**src/rtl/uart_tx_sched.sv**
```systemverilog
// Round-robin 8N1 transmitter shared by two byte requesters.
// One frame is start, 8 data bits LSB first, stop; each bit lasts BAUD_DIV cycles.
module uart_tx_sched #(
   parameter int BAUD_DIV = 10408,
   parameter int CNT_W    = 16
) (
   input  logic       clk,
   input  logic       rst,
   input  logic       req0_valid,
   input  logic [7:0] req0_data,
   input  logic       req1_valid,
   input  logic [7:0] req1_data,
   output logic       ack0,
   output logic       ack1,
   output logic       busy,
   output logic       grant_id,
   output logic       txd
);

   typedef enum logic [1:0] {
      IDLE,
      START,
      DATA,
      STOP
   } state_t;

   localparam logic [CNT_W-1:0] RELOAD = CNT_W'(BAUD_DIV - 1);

   state_t           state_q, state_d;
   logic [CNT_W-1:0] cnt_q, cnt_d;
   logic [2:0]       bit_q, bit_d;
   logic [7:0]       shift_q, shift_d;
   logic             last_q, last_d;
   logic             gid_q, gid_d;
   logic             ack0_q, ack0_d;
   logic             ack1_q, ack1_d;
   logic             busy_q, busy_d;
   logic             txd_q, txd_d;

   logic             any_req;
   logic             pick1;
   logic [7:0]       pick_data;
   logic             bit_end;
   logic             grant_en;

   // Requester 1 wins alone, or on a tie when requester 0 was served last.
   assign any_req   = req0_valid | req1_valid;
   assign pick1     = req1_valid & (~req0_valid | ~last_q);
   assign pick_data = pick1 ? req1_data : req0_data;
   assign bit_end   = (cnt_q == '0);

   always_comb begin
      state_d  = state_q;
      cnt_d    = cnt_q;
      bit_d    = bit_q;
      shift_d  = shift_q;
      last_d   = last_q;
      gid_d    = gid_q;
      ack0_d   = 1'b0;
      ack1_d   = 1'b0;
      busy_d   = busy_q;
      txd_d    = txd_q;
      grant_en = 1'b0;

      unique case (state_q)
         IDLE: begin
            cnt_d    = RELOAD;
            txd_d    = 1'b1;
            busy_d   = 1'b0;
            grant_en = any_req;
         end
         START: begin
            if (bit_end) begin
               state_d = DATA;
               cnt_d   = RELOAD;
               bit_d   = 3'd0;
               txd_d   = shift_q[0];
            end else begin
               cnt_d = cnt_q - CNT_W'(1);
            end
         end
         DATA: begin
            if (bit_end) begin
               cnt_d = RELOAD;
               if (bit_q == 3'd7) begin
                  state_d = STOP;
                  txd_d   = 1'b1;
               end else begin
                  shift_d = shift_q >> 1;
                  bit_d   = bit_q + 3'd1;
                  txd_d   = shift_q[1];
               end
            end else begin
               cnt_d = cnt_q - CNT_W'(1);
            end
         end
         STOP: begin
            if (bit_end) begin
               cnt_d = RELOAD;
               if (any_req) begin
                  grant_en = 1'b1;
               end else begin
                  state_d = IDLE;
                  busy_d  = 1'b0;
                  txd_d   = 1'b1;
               end
            end else begin
               cnt_d = cnt_q - CNT_W'(1);
            end
         end
         default: begin
            state_d = IDLE;
         end
      endcase

      // Grant from IDLE or straight out of the stop bit: no idle gap.
      if (grant_en) begin
         state_d = START;
         cnt_d   = RELOAD;
         bit_d   = 3'd0;
         shift_d = pick_data;
         gid_d   = pick1;
         last_d  = pick1;
         ack0_d  = ~pick1;
         ack1_d  = pick1;
         busy_d  = 1'b1;
         txd_d   = 1'b0;
      end
   end

   always_ff @(posedge clk) begin
      if (!rst) begin
         state_q <= IDLE;
         cnt_q   <= RELOAD;
         bit_q   <= 3'd0;
         shift_q <= 8'd0;
         last_q  <= 1'b1;
         gid_q   <= 1'b0;
         ack0_q  <= 1'b0;
         ack1_q  <= 1'b0;
         busy_q  <= 1'b0;
         txd_q   <= 1'b1;
      end else begin
         state_q <= state_d;
         cnt_q   <= cnt_d;
         bit_q   <= bit_d;
         shift_q <= shift_d;
         last_q  <= last_d;
         gid_q   <= gid_d;
         ack0_q  <= ack0_d;
         ack1_q  <= ack1_d;
         busy_q  <= busy_d;
         txd_q   <= txd_d;
      end
   end

   assign ack0     = ack0_q;
   assign ack1     = ack1_q;
   assign busy     = busy_q;
   assign grant_id = gid_q;
   assign txd      = txd_q;

endmodule

```
**config.mk**
```make
export PLATFORM = asap7
export DESIGN_NAME = uart_tx_sched
export DESIGN_NICKNAME = d
export VERILOG_FILES = /design/src/rtl/uart_tx_sched.sv
export SDC_FILE = /design/constraint.sdc
export NUM_CORES = 1
export LEC_CHECK = 0
export BUFFER_PORTS_ARGS = -buffer_cell BUFx2_ASAP7_75t_R
export CAP_MARGIN = 10
export CORE_UTILIZATION = 50
export CORNER = BC
export CTS_CLUSTER_SIZE = 14
export DETAILED_ROUTE_END_ITERATION = 16
export PLACE_DENSITY_LB_ADDON = 0.25
export SLEW_MARGIN = 15
export SYNTH_ARGS = -nofsm -noshare
export SYNTH_HDL_FRONTEND = slang
export SYNTH_SLANG_ARGS = --single-unit
```
**constraint.sdc**
```tcl
# times in ps, capacitances in fF
create_clock -name clk -period 273 [get_ports clk]
set_input_delay 54.6 -clock clk [delete_from_list [all_inputs] [get_ports clk]]
set_output_delay 54.6 -clock clk [all_outputs]
set_load 2 [all_outputs]
```
## Word level (Yosys, flattened, before mapping)

Index checks and enable logic that the tools add are counted.

| storage, ports and cells | value |
|---|---|
| register bits after elaboration | 35 |
| word-level logic and storage cells | 85 |

| cells by class | value |
|---|---|
| add/sub/neg operators | 2 |
| equal/unequal tests | 16 |
| multiplexer cells | 32 |
| bitwise operators | 7 |
| reductions and logical operators | 17 |

Operator list:

| kind | count |
|---|---|
| $mux W8 | 5 |
| $pmux W16 S2 | 1 |
| $logic_not A16 Y1 | 1 |
| $mux W16 | 1 |
| $sub A16 B1 Y16 const B | 1 |
| $ne A3 B3 Y1 const B | 5 |
| $ne A2 B2 Y1 const B | 7 |
| $mux W1 | 12 |
| $reduce_and A6 Y1 | 2 |
| $mux W2 | 5 |
| $mux W3 | 3 |
| $reduce_and A4 Y1 | 2 |
| $pmux W2 S3 | 1 |
| $pmux W3 S2 | 1 |
| $reduce_and A3 Y1 | 2 |
| $reduce_bool A2 Y1 | 3 |
| $reduce_bool A3 Y1 | 2 |
| $eq A2 B2 Y1 const B | 2 |
| $not A1 Y1 | 4 |
| $pmux W1 S2 | 2 |
| $pmux W1 S4 | 1 |
| $reduce_bool A4 Y1 | 1 |
| $add A3 B1 Y3 const B | 1 |
| $eq A3 B3 Y1 const B | 1 |
| 7 further kinds | 8 |

## Depth between registers and ports, before layout

Gate-level depths: netlist (run 1).

| depth | value |
|---|---|
| depth in word-level cells | 6 |
| mapped depth | 7 |
| depth with buffers taken out | 5 |

## Worst setup path after synthesis (run 1)

No wires, ideal clock.

| timing path | value |
|---|---|
| path type | register to register |
| start point | register cnt_q[2] |
| end point | register cnt_q[15] |
| arrival | 185.7 ps |
| required time | 258.1 ps |
| path slack | 72.4 ps |
| stages on the path, launching flop included | 6 |
| path buffers | 0 |
| clock period less this slack | 200.6 ps |
| cells stage by stage | DFFHQNx1 AND5x2 AND5x2 AND5x1 XNOR2x1 AND2x4 |

| on the way | value |
|---|---|
| longest elaborated chain between the ends | 4 |

Ends and longest elaborated chain:

| what | RTL line | text |
|---|---|---|
| from (decl) | 30 | `logic [CNT_W-1:0] cnt_q, cnt_d;` |
| from (signal assigned) | 145 | `cnt_q <= cnt_d;` |
| branches (longest 4 deep; another with $sub A16 B1 Y16) | -- |  |

Several ways; the timed one is not identified.
A chain may end at the register's enable or synchronous reset.

## Worst setup path after layout (run 1)

| timing path | value |
|---|---|
| start point | register cnt_q[0] |
| end point | register shift_q[0] |

| on the way | value |
|---|---|
| longest elaborated chain between the ends | 5 |

Ends and longest elaborated chain:

| what | RTL line | text |
|---|---|---|
| $logic_not A16 Y1 * | 50 | `assign bit_end = (cnt_q == '0);` |
| $mux W1 | 98 | `if (bit_end) begin` |
| $pmux W1 S2 | 65 | `unique case (state_q)` |
| $ne A2 B2 Y1 (no source line) or $reduce_bool A2 Y1 (tied branches) | -- |  |
| $reduce_and A3 Y1 (no source line) | -- |  |
| to (signal assigned) | 147 | `shift_q <= shift_d;` |
| to (decl) | 32 | `logic [7:0] shift_q, shift_d;` |

Every way passes the cells marked *; elsewhere a longest branch is shown, timed or not.

==> qor.txt, run 1 <==
Avg Cell Area, Syn: 0.139 um^2
register area share after synthesis: 0.377
first-pass GRT wire length: 764 um
clock skew: 3.06 ps
ys async rst share: 0
hold bufs inserted after CTS: 0
Reg2Reg Setup Slack: 67 ps
PwrDens: 12100 nW/um^2
Post-synth top cells: DFFHQNx1, AND2x2, INVx1
Place WS: 64.9 ps
setup violators final: 0
outcome: finished, final reports clean
antenna cells: 0
CTS tree: built
Slew headroom: 0.788
setup bufs post-CTS: 0
clk slew on worst S/H paths: 24 ps
Compound-Gate Fraction of Synth Area: 0.220
Synth Register Bits: 35
Final Hold Vio Count: 0
# rows: 26
die span in x: 9.36 um
WHS: 45.5 ps
Util after Layout: 0.592
vias in the first global route: 1727
f_max: 4.86 GHz
Root Buffer: BUFx2
share of cells above drive strength 1: 0.473
library cells used by synthesis: 35
worst slew pin tran: 67.9 ps
Final Non-Filler Cells: 272
count leader, synth: DFFHQNx1
CP Capture Type: flop
drt via density: 6.75
xor and xnor area share after synthesis: 0.0539
Antenna Violating Nets Remaining: 0
total wire length: 461 um
cell count after synthesis: 195
Resize count post-CTS: 0
TritonCTS buffer count: 5
Adder-Cell Fraction of Synth Area: 0
HP Class: reg2reg
max_cap viols: 0
Total Nets Final: 239
Most used DFF post-synth: DFFHQNx1
Pleak: 18.5 nW
WL per Instance: 1.69 um
Area Growth Syn to Fin: 12.0%
minimum clock period: 206 ps
via count: 1835
CTS sink cnt: 35
die area: 87.5 um^2
DRT Pass-1 Iters: 3
Critical Path AT: 244 ps
largest net degree at the start of global routing: 16
WP data required: 311 ps
CP Class: reg2reg
Critical Path End: shift_q[0]
post-synth net total: 215
Mapped Area: 27.1 um^2
Post-DP HPWL: 358 um
H-tree lvl count: 2
GRT overflow: 0
largest family of logic cells by synthesized area: simple AND/OR/NAND/NOR gates
yosys warns: 1
routability congestion estimate from global placement: 0.542
DRC violation total after the first TritonRoute iteration: 39
deepest clock path buffer count: 2
Max rail drop VDD: 2.89 mV
r2r worst-path depth: 5
I/O Buffers: 24
simple logic cell fraction of the synthesized area: 0.296
crit path max fanout: 12
crit path launch type: flop
Critical Path Start: cnt_q[0]
Core Region: 51.2 um^2
Critical R2R Launch: cnt_q[0]
Placed Area: 29.6 um^2
top-area cell type share of the netlist area: 0.377
total negative slack: 0 ps
post-synth top area cell: DFFHQNx1
Die Y: 9.36 um
Post-route DRC: 0
r2r endpoint: shift_q[0]
I/O pins: 25
worst skew pair latency: 38 ps
Pins Over Slew Limit: 0
final worst slack: 67.4 ps
RSZ-0062 raised after global routing: false
Design Area, Final: 30.3 um^2
total global-route track usage: 0.0680
Tcrit/Tclk final: 0.753
Initial Utilization: 0.529
top post-synthesis cells by area: DFFHQNx1, AND2x2, OA21x2
Placed Cells: 264
Pwr Total: 0.368 mW
[cells by family (layout without fill, tap and decap cells)]
| family | count (synthesis) | count (layout) |
|---|---|---|
| simple gates | 76 | 76 |
| flops | 35 | 35 |
| compound gates | 51 | 51 |
| buf+inv | 24 | 49 |
| xor+xnor | 9 | 9 |
[layer usage]
layer,global-route usage,wire (um)
M7,0,0
M6,0,0
M5,0.0269,26
M4,0.0267,33
M3,0.131,217
M2,0.147,183
[worst max-delay path: stages, from the launching register on]
cell and delay (ps):
DFFHQNx1 52, AND4x2 36, AND5x2 33, OAI21x1 27, OR3x1 30, OA211x2 26
[how the worst min path moves through the flow]
stage | endpoint | startpoint | depth (start not counted) | slack [ps]
after floorplan | last_q | last_q | 1 | 43
after global placement | last_q | last_q | 1 | 44
after detailed placement | last_q | last_q | 1 | 45
after CTS | shift_q[2] | rst | 2 | 44
after global routing | shift_q[6] | rst | 2 | 44
final | last_q | last_q | 1 | 45
[sequential cells by signal, summed over array words and instances (netlist names)]
register  flops
shift_q       8
ack0          1
bit_q         3
txd           1
grant_id      1
cnt_q        16
ack1          1
last_q        1
busy          1
state_q       2
[placed cells by master (no fill, tap or decap), drive strengths merged]
| cell | Yosys | layout |
|---|---|---|
| XNOR2 | 8 | 8 |
| DFFHQN | 35 | 35 |
| AND3 | 14 | 14 |
| AOI211 | 1 | 1 |
| AND2 | 22 | 22 |
| OA31 | 3 | 3 |
| OA211 | 7 | 7 |
| AOI21 | 8 | 8 |
| OA21 | 14 | 14 |
| BUF | 7 | 32 |
| OAI21 | 4 | 4 |
| OR2 | 7 | 7 |
| NOR3 | 1 | 1 |
| AND4 | 7 | 7 |
| OR5 | 1 | 1 |
| AO221 | 1 | 1 |
| XOR2 | 1 | 1 |
| NAND2 | 6 | 6 |
| INV | 17 | 17 |
| AO22 | 2 | 2 |
| AO21 | 9 | 9 |
| AO32 | 1 | 1 |
| OR3 | 7 | 7 |
| AND5 | 5 | 5 |
| NOR2 | 6 | 6 |
| OA22 | 1 | 1 |
[layout make-up]
class	instances	area, um^2
multi-input cells	136	15.4
clock buffers	8	0.671
flip-flops and latches	35	10.2
well taps	52	1.52
fillers	264	20.9
repair buffers	24	1.75
inverters	17	0.744
[power breakdown]
part,internal (mW),switching [mW]
logic,0.0277,0.0244
clock network,0.0468,0.0646
registers,0.200,0.00464
total,0.275,0.0936
(Power assumes the default switching activity.)
==> run 2: changes to the inputs <==
Settings changed: ABC_AREA from default to 1.
Clock period 273 ps to 190 ps, I/O delays scaled along.
==> qor.txt, run 2 <==
outcome: finished, final reports clean
RSZ-0062 raised after global routing: true
WL per Instance: 1.34 um
max_cap viols: 0
I/O pins: 25
# rows: 28
commonest cells after routing, fill and taps aside: BUFx3, DFFHQNx1, INVx1
clock skew: 3.42 ps
register area share after synthesis: 0.348
routability congestion estimate from global placement: 0.534
number of flip-flops in the largest register: 16
antenna cells: 0
PwrDens: 18000 nW/um^2
clk slew on worst S/H paths: 26 ps
Pins Over Slew Limit: 0
top flop regs: cnt_q (16), shift_q (8), bit_q (3)
Antenna Violating Nets Remaining: 0
r2r worst-path depth: 9
die area: 93.3 um^2
most common cell after layout, fill and taps aside: BUFx3
GRT overflow: 0
Final Non-Filler Cells: 361
I/O Buffers: 24
Total Nets Final: 324
vias in the first global route: 2012
Post-synth top cells: DFFHQNx1, INVx1, NOR2x1
cell count after synthesis: 232
total wire length: 485 um
r2r endpoint: shift_q[6]
Root Buffer: BUFx2
die span in x: 9.66 um
Max rail drop VDD: 4.64 mV
yosys warns: 1
setup violators final: 0
via count: 1979
Post-route DRC: 0
top post-synthesis cells by area: DFFHQNx1, NOR2x1, NAND2x1
DRC violation total after the first TritonRoute iteration: 10
H-tree lvl count: 2
Critical R2R Launch: cnt_q[0]
post-synth top area cell: DFFHQNx1
minimum clock period: 188 ps
f_max: 5.31 GHz
Pleak: 26.5 nW
crit path launch type: flop
post-synth net total: 252
share of cells above drive strength 1: 0.439
Post-DP HPWL: 369 um
total global-route track usage: 0.0704
deepest clock path buffer count: 2
Synth Register Bits: 35
Area Growth Syn to Fin: 30.8%
Critical Path Start: cnt_q[0]
Critical Path AT: 218 ps
Reg with most FFs: cnt_q
CTS sink cnt: 35
Initial Utilization: 0.510
largest net degree at the start of global routing: 12
CTS tree: built
DRT Pass-1 Iters: 3
top-area cell type share of the netlist area: 0.348
Reg2Reg Setup Slack: 2 ps
Placed Cells: 342
Fill cells: 311
Core Region: 57.6 um^2
count leader, synth: DFFHQNx1
HP Class: in2reg
drt via density: 5.48
Util after Layout: 0.667
hold bufs inserted after CTS: 0
WP data required: 219 ps
Final Hold Vio Count: 0
ys async rst share: 0
CP Class: reg2reg
worst slew pin tran: 58.2 ps
CP Capture Type: flop
library cells used by synthesis: 24
Avg Cell Area, Syn: 0.127 um^2
Die Y: 9.66 um
Slew headroom: 0.818
TritonCTS buffer count: 5
first-pass GRT wire length: 805 um
Tcrit/Tclk final: 0.992
crit path max fanout: 6
Critical Path End: shift_q[6]
Most used DFF post-synth: DFFHQNx1
worst skew pair latency: 39 ps
Mapped Area: 29.4 um^2
## run 2: where the power goes
part           total [mW]  leakage (nW)  switching [mW]  internal [mW]
logic               0.140          20.1          0.0730         0.0668
clock network       0.246         0.946          0.0991          0.147
registers           0.304          5.39          0.0102          0.293
## run 2: layout make-up
cell class | instances | area, um^2 | area share
inverters | 32 | 1.40 | 0.0364
flip-flops and latches | 35 | 10.2 | 0.266
clock buffers | 8 | 1.11 | 0.0289
well taps | 56 | 1.63 | 0.0425
repair buffers | 70 | 6.36 | 0.166
multi-input cells | 160 | 17.7 | 0.461
## run 2: critical path: stages, from the launching register on
cell	delay, ps
DFFHQNx1	49
NAND2x2	17
NOR2x2	13
NAND2x2	14
NOR2x2	13
BUFx6f	17
NAND2x2	12
BUFx6f	20
NAND3x1	10
AOI21x1	10
## run 2: worst min path at each step
stage	from	to	slack, ps	cells after the start
global route	req1_data[7]	shift_q[7]	9	3
floorplan	grant_id	grant_id	35	1
detailed placement	grant_id	grant_id	36	1
global placement	grant_id	grant_id	36	1
CTS	req1_data[7]	shift_q[7]	11	3
finish	req1_data[7]	shift_q[7]	11	3
## run 2: cells by family (layout without fill, tap and decap cells)
family / Yosys count / in the layout / share of synthesized area
AND/OR/NAND/NOR: 101 / 102 / 0.337
AO/OA/AOI/OAI: 45 / 45 / 0.174
buffers and inverters: 38 / 110 / 0.0700
flip-flops: 35 / 35 / 0.348
XOR/XNOR: 13 / 13 / 0.0710
## run 2: routing by layer
metal | part of all wire | wire (um) | GRT usage
M7 | 0 | 0 | 0
M6 | 0 | 0 | 0
M5 | 0.049 | 24 | 0.0312
M4 | 0.056 | 27 | 0.0236
M3 | 0.51 | 248 | 0.147
M2 | 0.38 | 184 | 0.141
## run 2: what timing repair did
item                                    in CTS  in global routing
gates cloned                                 1                  0
setup buffers                                6                  5
pin swaps                                    5                  7
endpoints found under the setup margin       9                 25
resized for setup                            2                 11
## run 2: through the flow
step	TNS, ps	instance area [um^2]	hold slack [ps]	power, mW	worst slack, ps
floorplan	-406	29.5	35.2	0.407	-28.9
global placement	-18.5	35.5	36.0	0.437	-5.12
detailed placement	-42.8	35.5	35.8	0.438	-9.33
CTS	0	37.4	10.7	0.688	0.938
global route	-73.6	38.4	9.33	0.707	-6.30
finish	0	38.4	10.8	0.690	1.57
==> run 3: changes to the inputs <==
Clock period 190 ps to 210 ps, I/O delays scaled along.
==> qor.txt, run 3 (same netlist as run 2, synthesis figures left out) <==
CP Capture Type: flop
Die Y: 9.66 um
Design Area, Final: 33.8 um^2
hold path start: req1_data[7]
top routing layer in use: M5
Total Nets Final: 288
first-pass GRT wire length: 769 um
RSZ-0062 raised after global routing: false
outcome: finished, final reports clean
max_cap viols: 0
CP max-delay cell: DFFHQNx1
Resize count post-CTS: 0
Critical Path Start: cnt_q[0]
# rows: 28
share of cells above drive strength 1: 0.338
top flop regs: cnt_q (16), shift_q (8), bit_q (3)
clock skew: 3.12 ps
minimum clock period: 200 ps
Area Growth Syn to Fin: 15.1%
drt via density: 5.59
Final Non-Filler Cells: 325
Slew headroom: 0.828
total wire length: 427 um
Post-DP HPWL: 344 um
WL M3: 188 um
commonest cells after routing, fill and taps aside: DFFHQNx1, INVx1, NOR2x1
setup violators final: 0
GRT overflow: 0
Pwr Total: 0.522 mW
most common cell after layout, fill and taps aside: DFFHQNx1
H-tree lvl count: 2
final worst slack: 9.88 ps
I/O pins: 25
Core Region: 57.6 um^2
Critical R2R Launch: cnt_q[0]
setup bufs post-CTS: 0
CTS tree: built
routability congestion estimate from global placement: 0.498
worst skew pair latency: 38 ps
largest net degree at the start of global routing: 15
crit path cell chain: NAND2x2 > NOR2x2 > NAND2x2 > NOR2x2 > AOI21x1 > NAND2x2 > NOR2x2 > AND2x2
Placed Cells: 317
total global-route track usage: 0.0664
DRT Pass-1 Iters: 3
PwrDens: 15500 nW/um^2
Root Buffer: BUFx2
Reg with most FFs: cnt_q
WL M2: 193 um
Post-route DRC: 0
Tcrit/Tclk final: 0.953
die span in x: 9.66 um
delay-heaviest family, CP: simple AND/OR/NAND/NOR gates
Critical Path AT: 231 ps
CTS sink cnt: 35
Initial Utilization: 0.510
Bufs and invs on worst path: 0
clk slew on worst S/H paths: 24 ps
CP Class: reg2reg
I/O Buffers: 24
WP data required: 241 ps
area of the multi-input gates: 17.1 um^2
number of flip-flops in the largest register: 16
worst slew pin tran: 55.1 ps
Placed Area: 33.1 um^2
HP Class: in2reg
f_max: 5.00 GHz
WHS: 15.2 ps
Pins Over Slew Limit: 0
deepest clock path buffer count: 2
Max rail drop VDD: 3.47 mV
slowest stage delay, CP: 50 ps
vias in the first global route: 1825
Pleak: 20.7 nW
crit path max fanout: 14
Final Hold Vio Count: 0
antenna cells: 0
via count: 1818
Antenna Violating Nets Remaining: 0
WL per Instance: 1.31 um
DR WL M4: 27 um
Fill cells: 325
DRC violation total after the first TritonRoute iteration: 19
FF/Latch Area: 10.2 um^2
die area: 93.3 um^2
crit path launch type: flop
Place WS: 5.83 ps
hold bufs inserted after CTS: 0
TritonCTS buffer count: 5
[run 3: changes by cell type in the layout (fill, tap and decap cells not counted), sizes merged]
cell,delta
BUF,-35
NOR2,-1
[run 3: worst reg2reg max path: stages (launching register included)]
cell and delay [ps]:
DFFHQNx1 50, NAND2x2 18, NOR2x2 17, NAND2x2 15, NOR2x2 15, AOI21x1 18, NAND2x2 10, NOR2x2 26
AND2x2 22
[run 3: worst paths after layout]
kind	end	slack, ps	depth (start not counted)
setup / recovery	cnt_q[6]	10	8
hold / removal	shift_q[7]	15	3
setup reg to reg	cnt_q[6]	10	8
hold reg to reg	grant_id	37	1
[run 3: where the power goes]
part           internal [mW]  total (mW)  switching (mW)
combinational         0.0454       0.104          0.0590
sequential             0.265       0.273         0.00790
clock                 0.0609       0.145          0.0839
total                  0.372       0.522           0.151
[run 3: layout make-up]
| type | instances | area share |
|---|---|---|
| Clock buffer | 8 | 0.0199 |
| Inverter | 32 | 0.0415 |
| Multi-Input combinational cell | 159 | 0.506 |
| Sequential cell | 35 | 0.302 |
| Tap cell | 56 | 0.0484 |
| Timing Repair Buffer | 35 | 0.0820 |
[run 3: metal layers]
layer	track usage	vias up
M4	0.0254	22
M3	0.119	48
M2	0.155	954
M7	0	-
M1	-	794
M6	0	0
M5	0.0274	0
[run 3: stage by stage]
step           setup TNS [ps]   util
4_1_cts                     0  0.587
6_report                    0  0.587
5_1_grt                     0  0.587
3_5_place_dp                0  0.575
3_3_place_gp                0  0.575
2_1_floorplan           -65.1      -
